--- src/rtl/sub_seq_pkg.sv ---
// sub_seq_pkg: shared widths, state encoding and helpers for the multi-cycle subtractor.
package sub_seq_pkg;
    localparam int DEF_INPUTSIZE = 32;
    localparam int DEF_GROUPSIZE = 4;
    typedef enum logic [1:0] {
        S_IDLE = 2'd0,
        S_CALC = 2'd1,
        S_NEG  = 2'd2,
        S_DONE = 2'd3
    } state_e;
    function automatic int cnt_width(input int ng);
        return (ng > 1) ? $clog2(ng) : 1;
    endfunction
endpackage

--- src/rtl/sub_seq_group_sub.sv ---
// group_sub: combinational Groupsize-bit subtractor with borrow in/out.
module group_sub #(
    parameter int Groupsize = 4
) (
    input  logic [Groupsize-1:0] a_i,
    input  logic [Groupsize-1:0] b_i,
    input  logic                 bin_i,
    output logic [Groupsize-1:0] d_o,
    output logic                 bout_o
);
    // Wraparound in Groupsize+1 bits leaves the borrow in the MSB.
    assign {bout_o, d_o} = {1'b0, a_i} - {1'b0, b_i} - {{Groupsize{1'b0}}, bin_i};
endmodule

--- src/rtl/sub_seq.sv ---
// sub_seq: group-serial unsigned a-b, one group per cycle LSB first, sign-magnitude result.
module sub_seq
    import sub_seq_pkg::*;
#(
    parameter int INPUTSIZE = DEF_INPUTSIZE,
    parameter int GROUPSIZE = DEF_GROUPSIZE
) (
    input  logic                 clk_i,
    input  logic                 rst_ni,
    input  logic                 in_valid_i,
    output logic                 in_ready_o,
    input  logic [INPUTSIZE-1:0] a_i,
    input  logic [INPUTSIZE-1:0] b_i,
    output logic                 out_valid_o,
    input  logic                 out_ready_i,
    output logic [INPUTSIZE:0]   result_o
);
    localparam int NG = INPUTSIZE / GROUPSIZE;
    localparam int CW = cnt_width(NG);

    if (INPUTSIZE % GROUPSIZE != 0) begin : g_bad_size
        $error("INPUTSIZE must be a multiple of GROUPSIZE");
    end

    state_e               state_q, state_d;
    logic [CW-1:0]        cnt_q, cnt_d;
    logic                 borrow_q, borrow_d;
    logic [INPUTSIZE-1:0] diff_q, diff_d;
    logic [INPUTSIZE-1:0] a_q, a_d, b_q, b_d;
    logic [INPUTSIZE:0]   result_q, result_d;
    logic [GROUPSIZE-1:0] grp_d;
    logic                 grp_bout;

    group_sub #(.Groupsize(GROUPSIZE)) u_group_sub (
        .a_i    (a_q[cnt_q*GROUPSIZE +: GROUPSIZE]),
        .b_i    (b_q[cnt_q*GROUPSIZE +: GROUPSIZE]),
        .bin_i  (borrow_q),
        .d_o    (grp_d),
        .bout_o (grp_bout)
    );

    always_comb begin
        state_d  = state_q;
        cnt_d    = cnt_q;
        borrow_d = borrow_q;
        diff_d   = diff_q;
        a_d      = a_q;
        b_d      = b_q;
        result_d = result_q;
        unique case (state_q)
            S_IDLE: if (in_valid_i) begin
                a_d      = a_i;
                b_d      = b_i;
                cnt_d    = '0;
                borrow_d = 1'b0;
                state_d  = S_CALC;
            end
            S_CALC: begin
                diff_d[cnt_q*GROUPSIZE +: GROUPSIZE] = grp_d;
                borrow_d = grp_bout;
                cnt_d    = cnt_q + 1'b1;
                state_d  = (cnt_q == CW'(NG-1)) ? S_NEG : S_CALC;
            end
            S_NEG: begin
                // A final borrow means a<b, so the magnitude is the two's complement of diff.
                result_d = borrow_q ? {1'b1, ~diff_q + INPUTSIZE'(1)} : {1'b0, diff_q};
                state_d  = S_DONE;
            end
            S_DONE: state_d = out_ready_i ? S_IDLE : S_DONE;
            default: state_d = S_IDLE;
        endcase
    end

    always_ff @(posedge clk_i) begin
        if (!rst_ni) begin
            state_q  <= S_IDLE;
            cnt_q    <= '0;
            borrow_q <= 1'b0;
            diff_q   <= '0;
            a_q      <= '0;
            b_q      <= '0;
            result_q <= '0;
        end else begin
            state_q  <= state_d;
            cnt_q    <= cnt_d;
            borrow_q <= borrow_d;
            diff_q   <= diff_d;
            a_q      <= a_d;
            b_q      <= b_d;
            result_q <= result_d;
        end
    end

    assign in_ready_o  = (state_q == S_IDLE);
    assign out_valid_o = (state_q == S_DONE);
    assign result_o    = result_q;
endmodule
--- config.mk ---
export PLATFORM = asap7
export DESIGN_NAME = sub_seq
export DESIGN_NICKNAME = d
export VERILOG_FILES = /design/src/rtl/sub_seq_pkg.sv /design/src/rtl/sub_seq_group_sub.sv /design/src/rtl/sub_seq.sv
export SDC_FILE = /design/constraint.sdc
export NUM_CORES = 1
export LEC_CHECK = 0
export BUFFER_PORTS_ARGS = -buffer_cell BUFx4_ASAP7_75t_R
export CAP_MARGIN = 40
export CORE_MARGIN = 0.5
export CORE_UTILIZATION = 40
export CORNER = WC
export DETAILED_ROUTE_END_ITERATION = 12
export PLACE_DENSITY = 0.63
export SYNTH_ARGS = -nofsm -noshare
export SYNTH_HDL_FRONTEND = slang
export SYNTH_HIERARCHICAL = 1
export SYNTH_MINIMUM_KEEP_SIZE = 0
export SYNTH_SLANG_ARGS = --single-unit
--- constraint.sdc ---
# times in ps, capacitances in fF
create_clock -name clk_i -period 1357 [get_ports clk_i]
set_input_delay 67.85 -clock clk_i [delete_from_list [all_inputs] [get_ports clk_i]]
set_output_delay 67.85 -clock clk_i [all_outputs]
set_load 10 [all_outputs]
# [Yosys cells after proc, flatten, opt, wreduce, memory -nomap -nowiden]
# Index checks and enable logic that the tools add are counted.
[totals] register_bits=135 output_inout_bits=35 in_bits=68
[op_classes] bitwise_logic=1 addsub=5 n_mux=10 eq_ne=5 reduce_logical=4 shifts=4
[ops] operator="32-bit by 6-bit variable part select with 4-bit output" n=2
[ops] operator="5-bit negation with 34-bit output" n=1
[ops] operator="4-bit by 34-bit variable shift with 32-bit output (first input constant)" n=1
[ops] operator="4-bit by 34-bit variable part select with 32-bit output" n=1
[ops] operator="33-bit two-way mux" n=1
[ops] operator="32-bit by 1-bit adder with 32-bit output (second input constant)" n=1
[ops] operator="32-bit bitwise mux" n=1
[ops] operator="32-bit inverter" n=1
[ops] operator="2-bit case mux with 4 select lines" n=1
[ops] operator="2-bit two-way mux" n=3
[ops] operator="3-bit case mux with 2 select lines" n=1
[ops] operator="4-bit by 4-bit subtractor with 5-bit output" n=1
[ops] operator="5-bit by 1-bit subtractor with 5-bit output" n=1
[ops] operator="2-bit == test (second input constant)" n=2
[ops] operator="2-bit AND reduction" n=2
[ops] operator="3-bit by 1-bit adder with 3-bit output (second input constant)" n=1
[ops] operator="3-bit == test (second input constant)" n=1
[ops] operator="3-bit two-way mux" n=1
[ops] operator="2-bit by 1-bit == test with 1-bit output (second input constant)" n=1
[ops] operator="2-bit zero test" n=1
[ops] operator="2-bit != test (second input constant)" n=1
[ops] operator="1-bit case mux with 2 select lines" n=1
[ops] operator="2-bit nonzero test" n=1
[ops] operator="1-bit two-way mux" n=1

# [Logic depth before layout (Yosys ltp)]
# Gate-level depths: netlist (run 1).
[logic_depth] depth_word=5 ltp_mapped=14 mapped_depth_nobuf=14

# [By module]
# Netlist (run 1), hierarchy kept.
[by_module_without_submodules] mod="sub_seq" area_each_um2=105.209 seq_area_each_um2=39.366 n_inst=1 cells_per_inst=834
[by_module_without_submodules] mod="group_sub" area_each_um2=1.662 seq_area_each_um2=0.000 n_inst=1 cells_per_inst=14

# [Worst setup path before layout (run 1)]
# OpenSTA, ideal clock, no wires.
[synth_path] kind="register to register" from="reg cnt_q[0]" to="reg diff_q[13]" setup_slack_ps=655.7 path_stages_with_launch=12 period_less_slack_ps=701.3 setup_time_ps=27.6 arrival_time_ps=673.8 path_buffers=2 path_cell_list="DFFHQNx1 -> INVx1 -> NAND2x1 -> BUFx2 -> OA222x2 -> AND2x2 -> AOI21x1 -> FAx1 -> INVx1 -> FAx1 -> OA211x2 -> BUFx2"
[synth_via] elab_chain_len=5
[synth_lines] item="start, declared" line_no="sub_seq.sv:26" rtl="logic [CW-1:0] cnt_q, cnt_d;"
[synth_lines] item="start signal, assigned" line_no="sub_seq.sv:85" rtl="cnt_q <= cnt_d;"
[synth_lines] item="32-bit by 6-bit variable part select with 4-bit output (on tied branches)" line_no="sub_seq.sv:35, sub_seq.sv:36"
[synth_lines] item="4-bit by 4-bit subtractor with 5-bit output *" line_no="sub_seq_group_sub.sv:12" rtl="assign {bout_o, d_o} = {1'b0, a_i} - {1'b0, b_i} - {{Groupsize{1'b0}}, bin_i};"
[synth_lines] item="5-bit by 1-bit subtractor with 5-bit output *" line_no="sub_seq_group_sub.sv:12"
[synth_lines] item="via grp_d[1]" line_no="sub_seq.sv:31" rtl="logic [GROUPSIZE-1:0] grp_d;"
[synth_lines] item="4-bit by 34-bit variable part select with 32-bit output *" line_no="sub_seq.sv:59" rtl="diff_d[cnt_q*GROUPSIZE +: GROUPSIZE] = grp_d;"
[synth_lines] item="32-bit bitwise mux *" line_no="sub_seq.sv:59"
[synth_lines] item="end signal, assigned" line_no="sub_seq.sv:87" rtl="diff_q <= diff_d;"
[synth_lines] item="end, declared" line_no="sub_seq.sv:28" rtl="logic [INPUTSIZE-1:0] diff_q, diff_d;"
# Mark *: on every way through the listed nets, which the timed path passes. The rest lies on a longest branch.
# A chain may end at the register's enable or synchronous reset.

# [Worst setup path after layout (run 1)]
[layout_path] from="reg cnt_q[0]" to="reg diff_q[1]"
# The elaborated chain is that of the path after synthesis.

==> flow_metrics.py, run 1 <==
metrics = {
    "run_status": {
        "status": "finished clean",
    },
    "grt": {
        "grt_usage_pct": 7.866,
        "grt_pass1_wl_microns": 3070,
        "grt_max_degree": 73,
        "grt_overflow_total": 0,
        "grt_pass1_vias": 6063,
    },
    "die": {
        "die_h_microns": 17.35,
        "die_area_sq_um": 300.8,
        "rows": 60,
        "start_util_pct": 40.59,
        "ioPinCount": 103,
        "die_w_microns": 17.35,
        "core-area_sq_um": 263.3,
    },
    "timing": {
        "min_period_ps": 916.4,
        "rsz0062_at_grt": "false",
        "fin_crit_sh_pct": 67.53,
        "worstMarginPinSlew_ps": 260.9,
        "clock_skew_ps": 11.83,
        "worst_hold_slack_ps": 6.954,
        "finalSetupViolCount": 0,
        "slew-limit-headroom_pct": 18.46,
        "setup-tns-final_ps": 0,
        "fmax_ghz": 1.091,
        "slew_violations": 0,
        "hold_violations": 0,
    },
    "setup_path": {
        "cp_num_buf_inv": 3,
        "crit_slowest_cell": "FAx1",
        "timing.rr.end": "diff_q[1]",
        "crit_arrival_ps": 1027,
        "cp-start-kind": "flop",
        "cp_slowest_stage_delay_ps": 184,
        "cp_max_fo": 24,
        "r2r_start": "cnt_q[0]",
        "ff2ff_setup_slack_ps": 441,
        "reg2reg_depth": 10,
        "path_delay_family": "adder cells",
        "cp_cell_sequence": "BUFx2, INVx1, NAND2x1, OA222x2, AND2x2, AOI21x1, FAx1, INVx1, FAx1, OA211x2",
        "worstPathRequired_ps": 1468,
        "critPathKind": "reg2reg",
        "cp-end-kind": "flop",
    },
    "synth": {
        "synth_cell_types": 41,
        "netlist.area_leader.share_pct": 36.83,
        "synth_nets": 918,
        "postSynthAreaPerCell_sq_um": 0.1260,
        "ys_ff_latch": 135,
        "ys_warn_count": 33,
        "syn_area_sq_um": 106.9,
        "syn_inst": 848,
        "synth_seq_area_share_pct": 36.83,
        "yosysTopAreaCell": "DFFHQNx1",
        "synth_area_leaders": "DFFHQNx1, OA211x2, BUFx2",
    },
    "hold_path": {
        "hold_path_end": "state_q[1]",
        "hold_start": "out_ready_i",
        "hold_depth": 3,
        "hold_class": "in2reg",
    },
    "cts": {
        "postCtsSetupBuffers": 0,
        "clock-sinks": 135,
        "cts_tree": "built",
        "h-tree-depth": 4,
        "cts_buffer_depth": 2,
        "clk_pin_slew_worst_paths_ps": 23,
        "clock_latency_ps": 127,
        "cts_made_buffers": 17,
        "cts-root-buf": "BUFx4",
    },
    "finish": {
        "layout.nets": 929,
        "drive_above_1_share_pct": 50.11,
        "area_growth_pct": 10.96,
        "fillers": 1285,
        "final_cells": 992,
        "final_core_util_pct": 45.03,
        "num_antenna_cells": 0,
        "stdcell_area_sq_um": 118.6,
    },
    "placement": {
        "post-place-cells": 896,
        "gp_congestion": 0.5608,
        "dp_hpwl_microns": 1367,
        "portBuffers": 102,
        "placed_area_sq_um": 107.7,
    },
    "detailed_routing": {
        "via_per_inst": 7.131,
        "totalWireLength_microns": 1989,
        "wl_per_cell_microns": 2.005,
        "drtIter0Drc": 267,
        "vias": 7074,
        "antenna_left": 0,
        "drc": 0,
        "first_pass_iters": 4,
    },
    "power_and_ir_drop": {
        "power_leakage_uw": 1.681,
        "powerDensity_nw_per_um2": 2180,
        "ir_worst_vdd_v": 0.001230,
    },
    "flow_run": {
        "drv_cap": 0,
    },
}
==> cell usage after synthesis <==
| cell | number |
|---|---|
| AND2x2 | 36 |
| AND2x4 | 1 |
| AND3x1 | 16 |
| AND3x2 | 1 |
| AND4x1 | 19 |
| AND4x2 | 1 |
| AND5x1 | 6 |
| AND5x2 | 1 |
| AO21x1 | 47 |
| AO21x2 | 1 |
| AO31x2 | 3 |
| AO32x1 | 4 |
| AOI211x1 | 1 |
| AOI21x1 | 6 |
| BUFx2 | 164 |
| BUFx3 | 13 |
| BUFx6f | 4 |
| DFFHQNx1 | 135 |
| FAx1 | 2 |
| INVx1 | 46 |
| INVx2 | 1 |
| INVx3 | 1 |
| INVx4 | 1 |
| MAJx2 | 2 |
| NAND2x1 | 104 |
| NAND3x1 | 1 |
| NOR2x1 | 6 |
| OA211x2 | 120 |
| OA21x2 | 26 |
| OA222x2 | 8 |
| OA22x2 | 6 |
| OAI21x1 | 11 |
| OAI22x1 | 2 |
| OR2x2 | 3 |
| OR3x1 | 20 |
| OR4x1 | 3 |
| OR4x2 | 1 |
| XNOR2x1 | 2 |
| XNOR2x2 | 3 |
| XOR2x1 | 5 |
| XOR2x2 | 15 |
==> final cells by class <==
cell class	count	area, sq um	area share, %
clock buffer	27	5.759	4.857
clock inverter	5	0.4520	0.3812
inverter	49	2.231	1.881
multi-input combinational	483	51.60	43.51
sequential	135	39.38	33.21
tap	120	3.499	2.951
timing repair buffer	173	15.66	13.21
==> registers in the layout, indices dropped and copies added (netlist names) <==
register and flops:
diff_q 32, cnt_q 3, state_q 2, b_q 32
result_o 33, a_q 32, borrow_q 1
==> timing repair <==
action	CTS	global route
hold buffers	0	64
resized for setup	0	0
endpoints found under the hold margin	0	64
==> through the flow <==
step	total power, uW	setup slack [ps]
floorplan	146.6	655.7
global placement	148.9	470.6
detailed placement	149.0	443.4
CTS	257.0	438.9
global route	265.3	384.0
finish	258.5	440.6
==> power by group <==
part	internal (uW)	switching, uW
sequential	98.6	4.68
combinational	23.9	19.9
clock	71.3	38.5
total	194	63.1
==> layout by cell type (no fill, tap or decap), types with 8 or more instances in the layout <==
master    count
AO21x1       47
NAND2x1     104
OA222x2       8
AND3x1       16
OA211x2     120
INVx1        46
DFFHQNx1    134
OAI21x1      11
BUFx10       20
AND4x1       19
AND2x2       36
BUFx2        70
OA21x2       26
XOR2x2       15
BUFx4       103
OR3x1        20
==> layer usage <==
layer / routed length (microns) / GRT usage [%]
M7: 0 / 0
M6: 0 / 0
M5: 39 / 1.797
M4: 125 / 2.610
M3: 931 / 14.15
M2: 893 / 20.21
==> worst max-delay path by stage <==
stage / cells past startpoint / startpoint / end / slack, ps
2_1_floorplan: 11 / cnt_q[0] / diff_q[13] / 656
3_3_place_gp: 10 / cnt_q[0] / diff_q[29] / 471
3_5_place_dp: 10 / cnt_q[0] / diff_q[1] / 443
4_1_cts: 10 / cnt_q[0] / diff_q[1] / 439
5_1_grt: 10 / cnt_q[0] / diff_q[1] / 384
6_report: 10 / cnt_q[0] / diff_q[1] / 441
==> worst reg2reg max path, stage delays in order (launching register included) <==
cell,delay [ps]
DFFHQNx1,75
BUFx2,77
INVx1,118
NAND2x1,145
OA222x2,94
AND2x2,33
AOI21x1,20
FAx1,44
INVx1,31
FAx1,184
OA211x2,80
==> cells by family (layout without fill, tap and decap cells) <==
logic type / Yosys count / after routing / share of synthesized area, %
XOR/XNOR: 25 / 25 / 3.847
AO/OA/AOI/OAI: 235 / 235 / 25.03
adder cells (fa/ha/maj): 4 / 4 / 0.6276
flip-flops: 135 / 135 / 36.83
AND/OR/NAND/NOR: 219 / 219 / 18.77
buffers and inverters: 230 / 254 / 14.88
No activity file was read; power rests on OpenSTA's default activity.
==> run 2: changes to the inputs <==
--- a/config.mk
+++ b/config.mk
@@ -11,7 +11,7 @@
 export CORE_UTILIZATION = 40
 export CORNER = WC
 export DETAILED_ROUTE_END_ITERATION = 12
-export PLACE_DENSITY = 0.63
+export PLACE_DENSITY = 0.65
 export SYNTH_ARGS = -nofsm -noshare
 export SYNTH_HDL_FRONTEND = slang
 export SYNTH_HIERARCHICAL = 1
==> constraint.sdc (replaced) <==
# times in ps, capacitances in fF
create_clock -name clk_i -period 784 [get_ports clk_i]
set_input_delay 39.2 -clock clk_i [delete_from_list [all_inputs] [get_ports clk_i]]
set_output_delay 39.2 -clock clk_i [all_outputs]
set_load 10 [all_outputs]
==> flow_metrics.py, run 2 (synthesized netlist as in run 1, its figures left out) <==
metrics = {
    "placement": {
        "gp_congestion": 0.5833,
        "dp_hpwl_microns": 1385,
        "portBuffers": 102,
        "post-place-cells": 902,
    },
    "setup_path": {
        "worstPathRequired_ps": 882,
        "crit_slowest_cell": "FAx1",
        "cp_cell_sequence": "NAND2x1, BUFx2, OA222x2, AOI21x1, FAx1, INVx1, FAx1, OA211x2",
        "cp_max_fo": 10,
        "crit_arrival_ps": 821,
        "cp-start-kind": "flop",
        "critPathKind": "reg2reg",
        "cp-startpoint": "cnt_q[1]",
        "cp-end-kind": "flop",
        "cp_slowest_stage_delay_ps": 192,
        "r2r_start": "cnt_q[1]",
        "cpMostUsedCell": "FAx1",
    },
    "timing": {
        "setup-tns-final_ps": 0,
        "fmax_ghz": 1.383,
        "finalSetupViolCount": 0,
        "fin_crit_sh_pct": 92.25,
        "worstMarginPinSlew_ps": 270.1,
        "slew-limit-headroom_pct": 15.60,
        "min_period_ps": 723.3,
        "rsz0062_at_grt": "false",
        "hold_violations": 0,
        "clock_skew_ps": 7.967,
        "slew_violations": 0,
    },
    "cts": {
        "cts-root-buf": "BUFx4",
        "clk_pin_slew_worst_paths_ps": 23,
        "cts_made_buffers": 17,
        "cts_tree": "built",
        "h-tree-depth": 4,
        "clock-sinks": 135,
        "postCtsSetupBuffers": 0,
        "clock_latency_ps": 123,
        "cts_buffer_depth": 2,
    },
    "detailed_routing": {
        "wl_m4_microns": 133,
        "wl_per_cell_microns": 1.928,
        "top_layer": "M5",
        "drtIter0Drc": 181,
        "vias": 7345,
        "via_per_inst": 6.903,
        "wl_m3_microns": 967,
        "antenna_left": 0,
        "wl_m2_microns": 901,
        "drc": 0,
        "totalWireLength_microns": 2051,
        "first_pass_iters": 4,
    },
    "grt": {
        "grt_overflow_total": 0,
        "grt_pass1_vias": 6610,
        "grt_usage_pct": 8.149,
        "grt_max_degree": 94,
        "grt_pass1_wl_microns": 3199,
    },
    "die": {
        "core-area_sq_um": 263.3,
        "die_w_microns": 17.35,
        "start_util_pct": 40.59,
        "ioPinCount": 103,
        "die_area_sq_um": 300.8,
        "die_h_microns": 17.35,
        "rows": 60,
    },
    "power_and_ir_drop": {
        "ir_worst_vdd_v": 0.001949,
        "powerDensity_nw_per_um2": 3561,
        "power_leakage_uw": 1.746,
        "power_uw": 439.9,
    },
    "finish": {
        "final_common_cell": "BUFx2",
        "num_antenna_cells": 0,
        "layout_common_cells": "BUFx2, DFFHQNx1, OA211x2, NAND2x1, BUFx4",
        "largest_register_ffs": 33,
        "final_cells": 1064,
        "drive_above_1_share_pct": 53.92,
        "layout.nets": 1002,
        "area_growth_pct": 15.61,
    },
    "run_status": {
        "status": "finished clean",
    },
    "hold_path": {
        "hold_start": "out_ready_i",
        "hold_class": "in2reg",
    },
    "flow_run": {
        "drv_cap": 0,
    },
}
-- run 2: area by class of cell --
cell class | count | area [sq um]
Fill cell | 1281 | 139.8
Multi-Input combinational cell | 483 | 51.60
Sequential cell | 135 | 39.38
Timing Repair Buffer | 246 | 21.04
Clock buffer | 29 | 5.628
Tap cell | 120 | 3.499
Inverter | 49 | 2.231
Clock inverter | 2 | 0.1750
-- run 2: repair_timing --
| item | in CTS | in global routing |
|---|---|---|
| setup endpoints to repair | 0 | 0 |
| hold buffers | 89 | 42 |
| resized for setup | 0 | 0 |
| endpoints found under the hold margin | 67 | 42 |
-- run 2: critical path: cells and delay by family (launching register included) --
family | cells | cell delay (ps)
AND/OR/NAND/NOR | 1 | 82
flip-flops | 1 | 115
buffers and inverters | 2 | 98
adder cells (fa/ha/maj) | 2 | 235
AO/OA/AOI/OAI | 3 | 166
-- run 2: final timing paths --
kind	end	slack, ps	cells past startpoint
min reg2reg	result_o[4]	114	2
max reg2reg	diff_q[21]	61	8
max	diff_q[21]	61	8
min	state_q[0]	8	4
-- run 2: where the power goes --
group / total (uW) / switching, uW / internal (uW)
Combinational: 82.8 / 36.4 / 45.1
Clock: 179 / 62.5 / 116
Sequential: 178 / 7.34 / 171
Total: 440 / 106 / 332
-- run 2: layer usage --
metal | vias up | global-route usage, %
M1 | 2986 | -
M2 | 3961 | 20.59
M3 | 332 | 15.13
M4 | 66 | 2.286
M5 | 0 | 2.038
M6 | 0 | 0
M7 | - | 0
-- run 2: stage by stage --
step	setup slack [ps]	hold WS (ps)	utilization, %	cell area [sq um]
2_1_floorplan	82.66	52.14	-	106.9
3_3_place_gp	63.63	106.7	41.09	108.2
3_5_place_dp	55.86	107.0	41.09	108.2
4_1_cts	52.91	0.004538	45.76	120.5
5_1_grt	16.07	1.379	46.92	123.6
6_report	60.74	7.555	46.92	123.6
